===== src/rtl/uart_byte_rx.sv =====
// UART receiver: 2-flop synchronized serial input, mid-bit sampling, LSB-first byte out with one-cycle strobe.
// Optional even-parity bit is enabled by defining UART_PARITY_EN.
module uart_byte_rx #(
    parameter int CLK_FREQ_HZ = 100_000_000,
    parameter int BAUD_RATE   = 115_200,
    parameter int DATA_BIT    = 8
) (
    input  logic                clk,
    input  logic                reset,
    input  logic                rx,
    output logic [DATA_BIT-1:0] rx_data,
    output logic                rx_valid,
    output logic                frame_err,
    output logic                busy,
    output logic                parity_err
);
    localparam int CLKS_PER_BIT = CLK_FREQ_HZ / BAUD_RATE;
    localparam int CNT_W        = $clog2(CLKS_PER_BIT);
    localparam int IDX_W        = $clog2(DATA_BIT);
    localparam logic [CNT_W-1:0] HALF_LAST = CNT_W'(CLKS_PER_BIT / 2 - 1);
    localparam logic [CNT_W-1:0] FULL_LAST = CNT_W'(CLKS_PER_BIT - 1);
    localparam logic [IDX_W-1:0] IDX_LAST  = IDX_W'(DATA_BIT - 1);

    typedef enum logic [2:0] {
        IDLE,
        START,
        DATA,
`ifdef UART_PARITY_EN
        PARITY,
`endif
        STOP,
        WAIT_HIGH
    } state_t;

    state_t              state_q, state_d;
    logic                sync1_q, sync2_q;
    logic [CNT_W-1:0]    cnt_q, cnt_d;
    logic [IDX_W-1:0]    idx_q, idx_d;
    logic [DATA_BIT-1:0] shift_q, shift_d;
    logic [DATA_BIT-1:0] rx_data_q;
    logic                rx_valid_q, frame_err_q;
    logic                strobe;
    logic                rx_s;
`ifdef UART_PARITY_EN
    logic                par_q, par_d;
    logic                parity_err_q;
`endif

    assign rx_s = sync2_q;

    // State register, synchronizer and result registers
    always_ff @(posedge clk or negedge reset) begin
        if (!reset) begin
            state_q     <= IDLE;
            sync1_q     <= 1'b1;
            sync2_q     <= 1'b1;
            cnt_q       <= '0;
            idx_q       <= '0;
            shift_q     <= '0;
            rx_data_q   <= '0;
            rx_valid_q  <= 1'b0;
            frame_err_q <= 1'b0;
`ifdef UART_PARITY_EN
            par_q        <= 1'b0;
            parity_err_q <= 1'b0;
`endif
        end else begin
            state_q    <= state_d;
            sync1_q    <= rx;
            sync2_q    <= sync1_q;
            cnt_q      <= cnt_d;
            idx_q      <= idx_d;
            shift_q    <= shift_d;
            rx_valid_q <= strobe;
`ifdef UART_PARITY_EN
            par_q <= par_d;
`endif
            if (strobe) begin
                rx_data_q   <= shift_q;
                frame_err_q <= ~rx_s;
`ifdef UART_PARITY_EN
                parity_err_q <= (par_q != ^shift_q);
`endif
            end
        end
    end

    // Next-state logic; the counter restarts on every state entry so samples stay mid-bit
    always_comb begin
        state_d = state_q;
        cnt_d   = cnt_q + CNT_W'(1);
        idx_d   = idx_q;
        shift_d = shift_q;
`ifdef UART_PARITY_EN
        par_d = par_q;
`endif
        case (state_q)
            IDLE: begin
                cnt_d = '0;
                if (!rx_s) state_d = START;
            end
            START: begin
                if (cnt_q == HALF_LAST) begin
                    cnt_d   = '0;
                    idx_d   = '0;
                    state_d = rx_s ? IDLE : DATA;
                end
            end
            DATA: begin
                if (cnt_q == FULL_LAST) begin
                    cnt_d   = '0;
                    shift_d = {rx_s, shift_q[DATA_BIT-1:1]};
                    idx_d   = idx_q + IDX_W'(1);
                    if (idx_q == IDX_LAST) begin
`ifdef UART_PARITY_EN
                        state_d = PARITY;
`else
                        state_d = STOP;
`endif
                    end
                end
            end
`ifdef UART_PARITY_EN
            PARITY: begin
                if (cnt_q == FULL_LAST) begin
                    cnt_d   = '0;
                    par_d   = rx_s;
                    state_d = STOP;
                end
            end
`endif
            STOP: begin
                if (cnt_q == FULL_LAST) begin
                    cnt_d   = '0;
                    state_d = rx_s ? IDLE : WAIT_HIGH;
                end
            end
            WAIT_HIGH: begin
                cnt_d = '0;
                if (rx_s) state_d = IDLE;
            end
            default: begin
                cnt_d   = '0;
                state_d = IDLE;
            end
        endcase
    end

    // Output decode
    always_comb begin
        busy   = (state_q != IDLE);
        strobe = (state_q == STOP) && (cnt_q == FULL_LAST);
    end

    assign rx_data   = rx_data_q;
    assign rx_valid  = rx_valid_q;
    assign frame_err = frame_err_q;
`ifdef UART_PARITY_EN
    assign parity_err = parity_err_q;
`else
    assign parity_err = 1'b0;
`endif

endmodule


===== config.mk =====
export PLATFORM = ihp-sg13g2
export DESIGN_NAME = uart_byte_rx
export DESIGN_NICKNAME = d
export VERILOG_FILES = /design/src/rtl/uart_byte_rx.sv
export SDC_FILE = /design/constraint.sdc
export NUM_CORES = 1
export LEC_CHECK = 0
export ABC_AREA = 1
export BUFFER_PORTS_ARGS = -buffer_cell sg13g2_buf_2
export CAP_MARGIN = 20
export CORE_MARGIN = 20
export CORE_UTILIZATION = 52
export DETAILED_ROUTE_END_ITERATION = 6
export GPL_TIMING_DRIVEN = 0
export PLACE_DENSITY_LB_ADDON = 0.1
export SETUP_SLACK_MARGIN = 0.15
export SYNTH_ARGS = -nofsm -noshare
export SYNTH_HDL_FRONTEND = slang
export SYNTH_SLANG_ARGS = --single-unit

===== constraint.sdc =====
create_clock -name clk -period 0.9 [get_ports clk]
set_input_delay 0.045 -clock clk [delete_from_list [all_inputs] [get_ports clk]]
set_output_delay 0.045 -clock clk [all_outputs]
set_load 0.01 [all_outputs]

Word-level counts from Yosys, hierarchy flattened
Index checks and enable logic that the tools add are counted.
{"block": "word_totals", "register_bits": 36, "input_bits": 3, "output_inout_bits": 12, "elab_cells": 48}
{"block": "classes", "add_sub_neg": 2, "n_eq_ne": 13, "n_mux": 15, "bitwise_logic": 1, "n_reduce_logical": 8}
{"cell": "$mux W3", "count": 9}
{"cell": "$mux W10", "count": 2}
{"cell": "$pmux W10 S2", "count": 1}
{"cell": "$pmux W3 S5", "count": 1}
{"cell": "$ne A2 B2 Y1 const B", "count": 6}
{"cell": "$add A10 B1 Y10 const B", "count": 1}
{"cell": "$eq A10 B10 Y1 const B", "count": 1}
{"cell": "$eq A10 B9 Y1 const B", "count": 1}
{"cell": "$eq A3 B2 Y1 const B", "count": 2}
{"cell": "$eq A3 B3 Y1 const B", "count": 2}
{"cell": "$pmux W3 S2", "count": 1}
{"cell": "$reduce_and A6 Y1", "count": 1}
{"cell": "$add A3 B1 Y3 const B", "count": 1}
{"cell": "$eq A3 B1 Y1 const B", "count": 1}
{"cell": "$logic_not A3 Y1", "count": 1}
{"cell": "$reduce_and A3 Y1", "count": 1}
{"cell": "$reduce_bool A3 Y1", "count": 1}
{"cell": "$mux W2", "count": 1}
{"cell": "$reduce_and A2 Y1", "count": 1}
{"cell": "$reduce_bool A2 Y1", "count": 1}
{"cell": "$reduce_or A2 Y1", "count": 1}
{"cell": "$logic_and A1 B1 Y1", "count": 1}
{"cell": "$not A1 Y1", "count": 1}

Depth between registers and ports, before layout
Gate-level depths: netlist (run 1).
{"block": "depth", "depth_word": 4, "depth_mapped": 9}

Worst setup path before layout (run 1)
OpenSTA, ideal clock, no wires.
{"block": "synth_path", "path_kind": "register to register", "from": "reg cnt_q[0]", "to": "reg shift_q[7]", "arrival_ps": 808, "slack_ps": -35, "stages_incl_launch_ff": 8, "n_path_buf": 1, "period_less_slack_ps": 935, "path_cell_list": "dfrbpq_1 -> nand2_2 -> nor2_2 -> nand3_1 -> inv_2 -> nand2_2 -> buf_8 -> o21ai_1"}
{"block": "synth_between", "elab_chain_len": 2}
{"element": "start, declared", "line": "37", "rtl": "logic [CNT_W-1:0] cnt_q, cnt_d;"}
{"element": "start signal, assigned", "line": "71", "rtl": "cnt_q <= cnt_d;"}
{"element": "$eq A10 B10 Y1", "line": "110", "rtl": "if (cnt_q == FULL_LAST) begin"}
{"element": "$reduce_and A2 Y1 (no source line)"}
{"element": "end signal, assigned", "line": "73", "rtl": "shift_q <= shift_d;"}
{"element": "end, declared", "line": "39", "rtl": "logic [DATA_BIT-1:0] shift_q, shift_d;"}
No other way between the ends.
A chain may end at the register's enable or synchronous reset.

Worst setup path in the final report (run 1)
{"block": "layout_path", "from": "reg cnt_q[7]", "to": "reg cnt_q[8]"}
{"block": "layout_between", "elab_chain_len": 3, "elab_cells_between_ends": 6, "cone_classes": "1 x add/sub; 2 x eq/ne; 3 x mux"}
{"element": "$add A10 B1 Y10, or another cell as far along", "line": "91", "rtl": "cnt_d = cnt_q + CNT_W'(1);"}
{"element": "$mux W10, on equally long branches", "line": "103, 110, 133"}
{"element": "$pmux W10 S2 *", "line": "97", "rtl": "case (state_q)"}
{"element": "via cnt_d[8]", "line": "37"}
Mark *: on every way through the listed nets, which the timed path passes. The rest lies on a longest branch.

==> run metrics, run 1 <==
TritonCTS Buffers 9; Crit. End Element register; Final Total Pwr 3870 µW; antenna-violating nets left 0; Die Area between 10000 and 15000 µm²; WL/cell 22.2 µm; Area after DPL 3180 µm²; Tcrit/Tclk final 1.25; failing checks setup timing; final wirelength 6.14 mm; syn nets 191; final std cells w/o fill 277; grt ovf 0; Ports 15; Setup crit start kind register; DR iter-0 viols around 160; Initial Util 0.550; Pins Over Slew Limit 0; first-pass GRT wire length 8.96 mm; detailed-route DRC error count 0; Ys Warns 1; clk_skew between 0.006 and 0.007 ns; setup TNS -5.44 ns; Die Wd between 100 and 150 µm; NumNets Final ~280; Mapped Cells about 190; final hold violation count 0; Setup CP Type reg -> reg; Max-slew headroom 0.908; Synth cell types 21; Max Fclk 888 MHz; CTS Buffer Depth 2; Slew @ Worst Pin between 0.2 and 0.25 ns; gpl congestion ~0.48; Max-cap violations 0; CP max FO 2; dpl ws -0.463 ns; Layout Area Growth over Synthesis 41.8%; H-tree levels 3; post-placement cell count between 200 and 250; share of layout cells above drive strength 1 0.361; n_taps 0; worst min path class reg -> reg; Row Count 19; CP arrival approximately 1.2 ns; core area roughly 5400 µm²; status complete, but fails checks; antenna violations before repair 0; final count of negative-setup-slack endpoints 33; CTS tree built; post-layout min period between 1 and 1.5 ns; Total GRT Usage 0.0601; Seq/Total Area, Yosys 0.592; via count approximately 1500; Antenna diodes 0; worst-skew pair later-pin latency roughly 0.22 ns; DIE HEIGHT approximately 120 µm; max-fanout violation count 0; #FFs+latches synth 36; Worst-path clk slew about 0.04 ns; IO Port Bufs 13; vias in the first global route 1515; Synth Cell Area between 2000 and 3000 µm²; final setup margin -0.226 ns; clk root buf buf_4; Avg Vias per Cell about 5.6; IR drop worst, VDD slightly above 9 mV; DP HPWL between 3 and 4 mm; LEAKAGE roughly 0.11 µW; Post-Syn Area per Cell 15.8 µm²; CTS sink count 36; largest net degree at the start of global routing 9; Finished Cell Area ~4200 µm²; PD cells 917 nW/µm²; First-pass DRT Iterations 4; RSZ-0062 raised after global routing yes; CP required 1.00 ns
==> worst paths after layout <==
| check | startpoint | to | slack [ns] | cells after the start |
|---|---|---|---|---|
| max in group asynchronous | reset | state_q[2]$_DFFE_PN0P_ | 0.18 | 4 |
| min | sync1_q$_DFF_PN1_ | rx_s$_DFF_PN1_ | 0.20 | 0 |
| min reg2reg | sync1_q$_DFF_PN1_ | rx_s$_DFF_PN1_ | 0.20 | 0 |
| min in group asynchronous | reset | rx_data[4]$_DFFE_PN0P_ | 0.22 | 2 |
| max reg2reg | cnt_q[7]$_DFF_PN0_ | cnt_q[8]$_DFF_PN0_ | -0.23 | 13 |
| max | cnt_q[7]$_DFF_PN0_ | cnt_q[8]$_DFF_PN0_ | -0.23 | 13 |
==> final cells by class <==
type / instances / area, µm²
Tie cell: 1 / 7.26
Timing Repair Buffer: 73 / 860
Clock inverter: 4 / 21.8
Buffer: 3 / 76.2
Inverter: 27 / 167
Clock buffer: 12 / 152
Sequential cell: 36 / 1780
Multi-Input combinational cell: 121 / 1160
Fill cell: 202 / 1190
==> state kept, by name (all words and copies together), names as in the netlist <==
name and count:
rx_data 8, idx_q 3, sync1_q 1, rx_valid 1, frame_err 1, shift_q 8, cnt_q 10, state_q 3
rx_s 1
==> power by group <==
part / switching (µW) / internal [µW] / total, µW
sequential: 57.5 / 2300 / 2360
clock: 383 / 417 / 800
combinational: 414 / 296 / 710
total: 855 / 3020 / 3870
==> critical path, cell delays in order, from the launching register on <==
cell	delay [ns]
dfrbpq_2	0.19
inv_2	0.04
buf_1	0.07
buf_1	0.07
buf_1	0.06
buf_1	0.06
buf_1	0.06
buf_1	0.07
buf_1	0.06
buf_1	0.07
buf_2	0.07
nor2_2	0.07
nor2_1	0.06
nor2_1	0.05
==> metal layers <==
| layer | up-vias | track usage | wire, µm |
|---|---|---|---|
| Metal5 | - | 0 | 0 |
| Metal4 | 0 | 0.00211 | 354 |
| Metal3 | 56 | 0.0868 | 2350 |
| Metal2 | 685 | 0.162 | 3440 |
| Metal1 | 799 | - | - |
==> cell usage in the layout, fill, tap and decap left out, types with 9 or more instances in the layout <==
master	count
buf_8	11
nand2_1	29
buf_1	39
buf_4	9
nor2_1	16
inv_1	26
buf_2	24
dfrbpq_1	28
nand2_2	18
o21ai_1	18
nor2_2	10
==> Yosys cell counts (all sizes together) <==
| library cell | number | area [µm²] |
|---|---|---|
| nor2 | 26 | 200 |
| tielo | 1 | 7.26 |
| nor3 | 7 | 63.5 |
| nand2b | 3 | 27.2 |
| xnor2 | 2 | 29.0 |
| and2 | 2 | 18.1 |
| nand3b | 1 | 12.7 |
| nand4 | 2 | 21.8 |
| nand2 | 47 | 352 |
| o21ai | 18 | 163 |
| nor4 | 1 | 10.9 |
| dfrbpq | 36 | 1760 |
| nand3 | 6 | 54.4 |
| buf | 3 | 45.4 |
| inv | 27 | 154 |
| a21oi | 6 | 54.4 |
==> cell families (layout without fill, tap and decap cells) <==
group,Yosys count,count (layout),share of synthesized area
xor gates and xnor gates,2,2,0.00975
DFF,36,36,0.592
AOI/OAI and AO/OA,24,24,0.0731
other,1,1,0.00244
buffers and inverters,30,119,0.0670
and+or+nand+nor,95,95,0.255
==> stage by stage <==
| step | hold slack, ns | util |
|---|---|---|
| 2_1_floorplan | 0.0958 | - |
| 3_3_place_gp | 0.154 | 0.576 |
| 3_5_place_dp | 0.161 | 0.587 |
| 4_1_cts | 0.199 | 0.737 |
| 5_1_grt | 0.208 | 0.780 |
| 6_report | 0.198 | 0.780 |
==> repair_timing <==
action	CTS	global route
setup buffers	45	6
hold buffers	1	0
gates resized for setup	53	27
pin swaps	21	21
endpoints found under the hold margin	1	0
setup endpoints to repair	49	34
(Power assumes the default switching activity.)
==> run 2, diff against run 1 <==
--- a/config.mk
+++ b/config.mk
@@ -8,7 +8,6 @@
 export ABC_AREA = 1
 export BUFFER_PORTS_ARGS = -buffer_cell sg13g2_buf_2
 export CAP_MARGIN = 20
-export CORE_MARGIN = 20
 export CORE_UTILIZATION = 52
 export DETAILED_ROUTE_END_ITERATION = 6
 export GPL_TIMING_DRIVEN = 0
==> run metrics, run 2 (synthesis results as in run 1) <==
crit path launch cnt_q[5]$_DFF_PN0_; CP arrival 1.22 ns (about the same); Total GRT Usage 0.0639 (+0.00378); failing checks setup timing; NumNets Final 274 (-0.36%); Antenna diodes 0 (unchanged); number of flip-flops in the largest register 10 (unchanged); largest net degree at the start of global routing 9 (unchanged); antenna-violating nets left 0 (unchanged); first-pass GRT wire length 8.63 mm (-3.7%); Max-cap violations 0 (unchanged); CP max FO 8 (+6); max-fanout violation count 0 (unchanged); Die Wd 111 µm (-4.3%); worst min path class reg -> reg; IR drop worst, VDD 13.5 mV (+48%); Multi-input gate area 1120 µm² (-3.1%); final setup margin -0.239 ns (-0.0128 ns); RSZ-0062 raised after global routing yes; RR Endpoint shift_q[1]$_DFFE_PN0P_; sw frac 0.218 (-0.00288); Row Count 19 (unchanged); Crit. End Element register; Psw 837 µW (-2.0%); sequential share of power 0.614 (+0.004); CTS sink count 36 (unchanged); Layout fillers 221 (+9.4%); Die Area 12200 µm² (-8.5%); most frequent cells in the layout 38 x buf_1, 30 x nand2_1, 28 x buf_2, 26 x inv_1, 26 x dfrbpq_1; Max Fclk 878 MHz (-1.1%); Area after DPL 3180 µm² (unchanged); Setup crit start kind register; final count of negative-setup-slack endpoints 32 (-3.0%); Setup CP Type reg -> reg; DIE HEIGHT 111 µm (-4.3%); final hold slack 0.196 ns (-0.00197 ns); Max-slew headroom 0.917 (+0.00894); CTS Buffer Depth 2 (unchanged); clk_skew 0.00683 ns (-0.0000655 ns); CTS tree built; LEAKAGE 0.114 µW (+3.0%); Pint 3010 µW (-0.36%); dpl ws -0.487 ns (-0.0238 ns); Final Total Pwr 3840 µW (-0.73%); Biggest register cnt_q; core area 5410 µm² (unchanged); worst-skew pair later-pin latency 0.22 ns (about the same); grt ovf 0 (unchanged); IO Port Bufs 13 (unchanged); status complete, but fails checks; n_taps 0 (unchanged); WL/cell 20.5 µm (-7.4%); final hold violation count 0 (unchanged); clock share of power 0.203 (-0.004); clk root buf buf_4; worst r2r src cnt_q[5]$_DFF_PN0_; CP required 0.98 ns (-0.02 ns); Comb pwr share 0.183 (about the same); Tcrit/Tclk final 1.27 (+0.0143); share of layout cells above drive strength 1 0.344 (-0.0168); vias in the first global route 1393 (-8.1%); Avg Vias per Cell 5.46 (-1.9%); crit path to shift_q[1]$_DFFE_PN0P_; detailed-route DRC error count 0 (unchanged); DP HPWL 3.38 mm (-0.47%); most common cell after layout, fill and taps aside buf_1; TritonCTS Buffers 9 (unchanged); Pins Over Slew Limit 0 (unchanged); Slew @ Worst Pin 0.208 ns (-0.0224 ns); Initial Util 0.550 (unchanged); Seq. cell area 1780 µm² (+0.20%); r2r setup slk -0.24 ns (about the same); FF-to-FF path depth 10 (-3); post-layout min period 1.14 ns (+0.0128 ns); PD cells 936 nW/µm² (+2.1%); Ports 15 (unchanged); gpl congestion 0.455 (-4.3%); Finished Cell Area 4110 µm² (-2.8%); DR iter-0 viols 112 (-28%); First-pass DRT Iterations 4 (unchanged); min-delay src sync1_q$_DFF_PN1_; Layout Area Growth over Synthesis 37.9%; Worst-path clk slew 0.04 ns (about the same); antenna violations before repair 0 (unchanged); final wirelength 5.66 mm (-7.7%); via count 1506 (-2.2%); H-tree levels 3 (unchanged)
-- run 2: cell types whose count changed in the layout (fill, tap and decap cells not counted), sizes merged --
cell,before,now
buf,87,86
-- run 2: power groups by stage --
stage | logic, µW | clock network [µW] | registers [µW]
3_5_place_dp | 451 | 0 | 2390
4_1_cts | 566 | 795 | 2360
6_report | 702 | 782 | 2360
5_1_grt | 760 | 879 | 2370
3_3_place_gp | 434 | 0 | 2380
2_1_floorplan | 326 | 0 | 2370
-- run 2: cell type report --
class                           instances  area share
Buffer                                  3      0.0186
Timing Repair Buffer                   72       0.188
Tie cell                                1     0.00177
Multi-Input combinational cell        121       0.274
Clock inverter                          4     0.00530
Inverter                               27      0.0415
Clock buffer                           12      0.0371
Sequential cell                        36       0.434
-- run 2: worst min path at each step --
stage / end / slack [ns] / depth (start not counted)
5_1_grt: rx_s$_DFF_PN1_ / 0.20 / 0
3_3_place_gp: sync1_q$_DFF_PN1_ / 0.15 / 2
4_1_cts: rx_s$_DFF_PN1_ / 0.20 / 0
3_5_place_dp: sync1_q$_DFF_PN1_ / 0.16 / 2
2_1_floorplan: sync1_q$_DFF_PN1_ / 0.1 / 1
6_report: rx_s$_DFF_PN1_ / 0.20 / 0
-- run 2: layer usage --
metal	global-route usage	vias to the layer above	wire [µm]
Metal3	0.0892	37	2160
Metal4	0	0	223
Metal1	-	793	-
Metal2	0.178	676	3280
Metal5	0	-	0
-- run 2: per-stage QoR --
step / util / instances / TNS, ns
6_report: 0.759 / 276 / -5.49
2_1_floorplan: - / 188 / -0.158
3_3_place_gp: 0.576 / 201 / -3.61
3_5_place_dp: 0.587 / 209 / -9.26
5_1_grt: 0.759 / 276 / -7.78
4_1_cts: 0.711 / 256 / -2.92
-- run 2: critical path, cell delays in order, from the launching register on --
cell and delay [ns]:
dfrbpq_2 0.20, nand2_1 0.06, nor2_2 0.07, nand3_1 0.14, inv_2 0.07, buf_8 0.08
nand2_2 0.05, buf_8 0.09, buf_16 0.07, buf_16 0.07, o21ai_1 0.09
-- run 2: repair_timing --
action,4_1_cts,5_1_grt
setup endpoints to repair,49,47
hold buffers,1,0
setup buffers,30,20
resized for setup,50,21
endpoints found under the hold margin,1,0
pin swaps,13,13
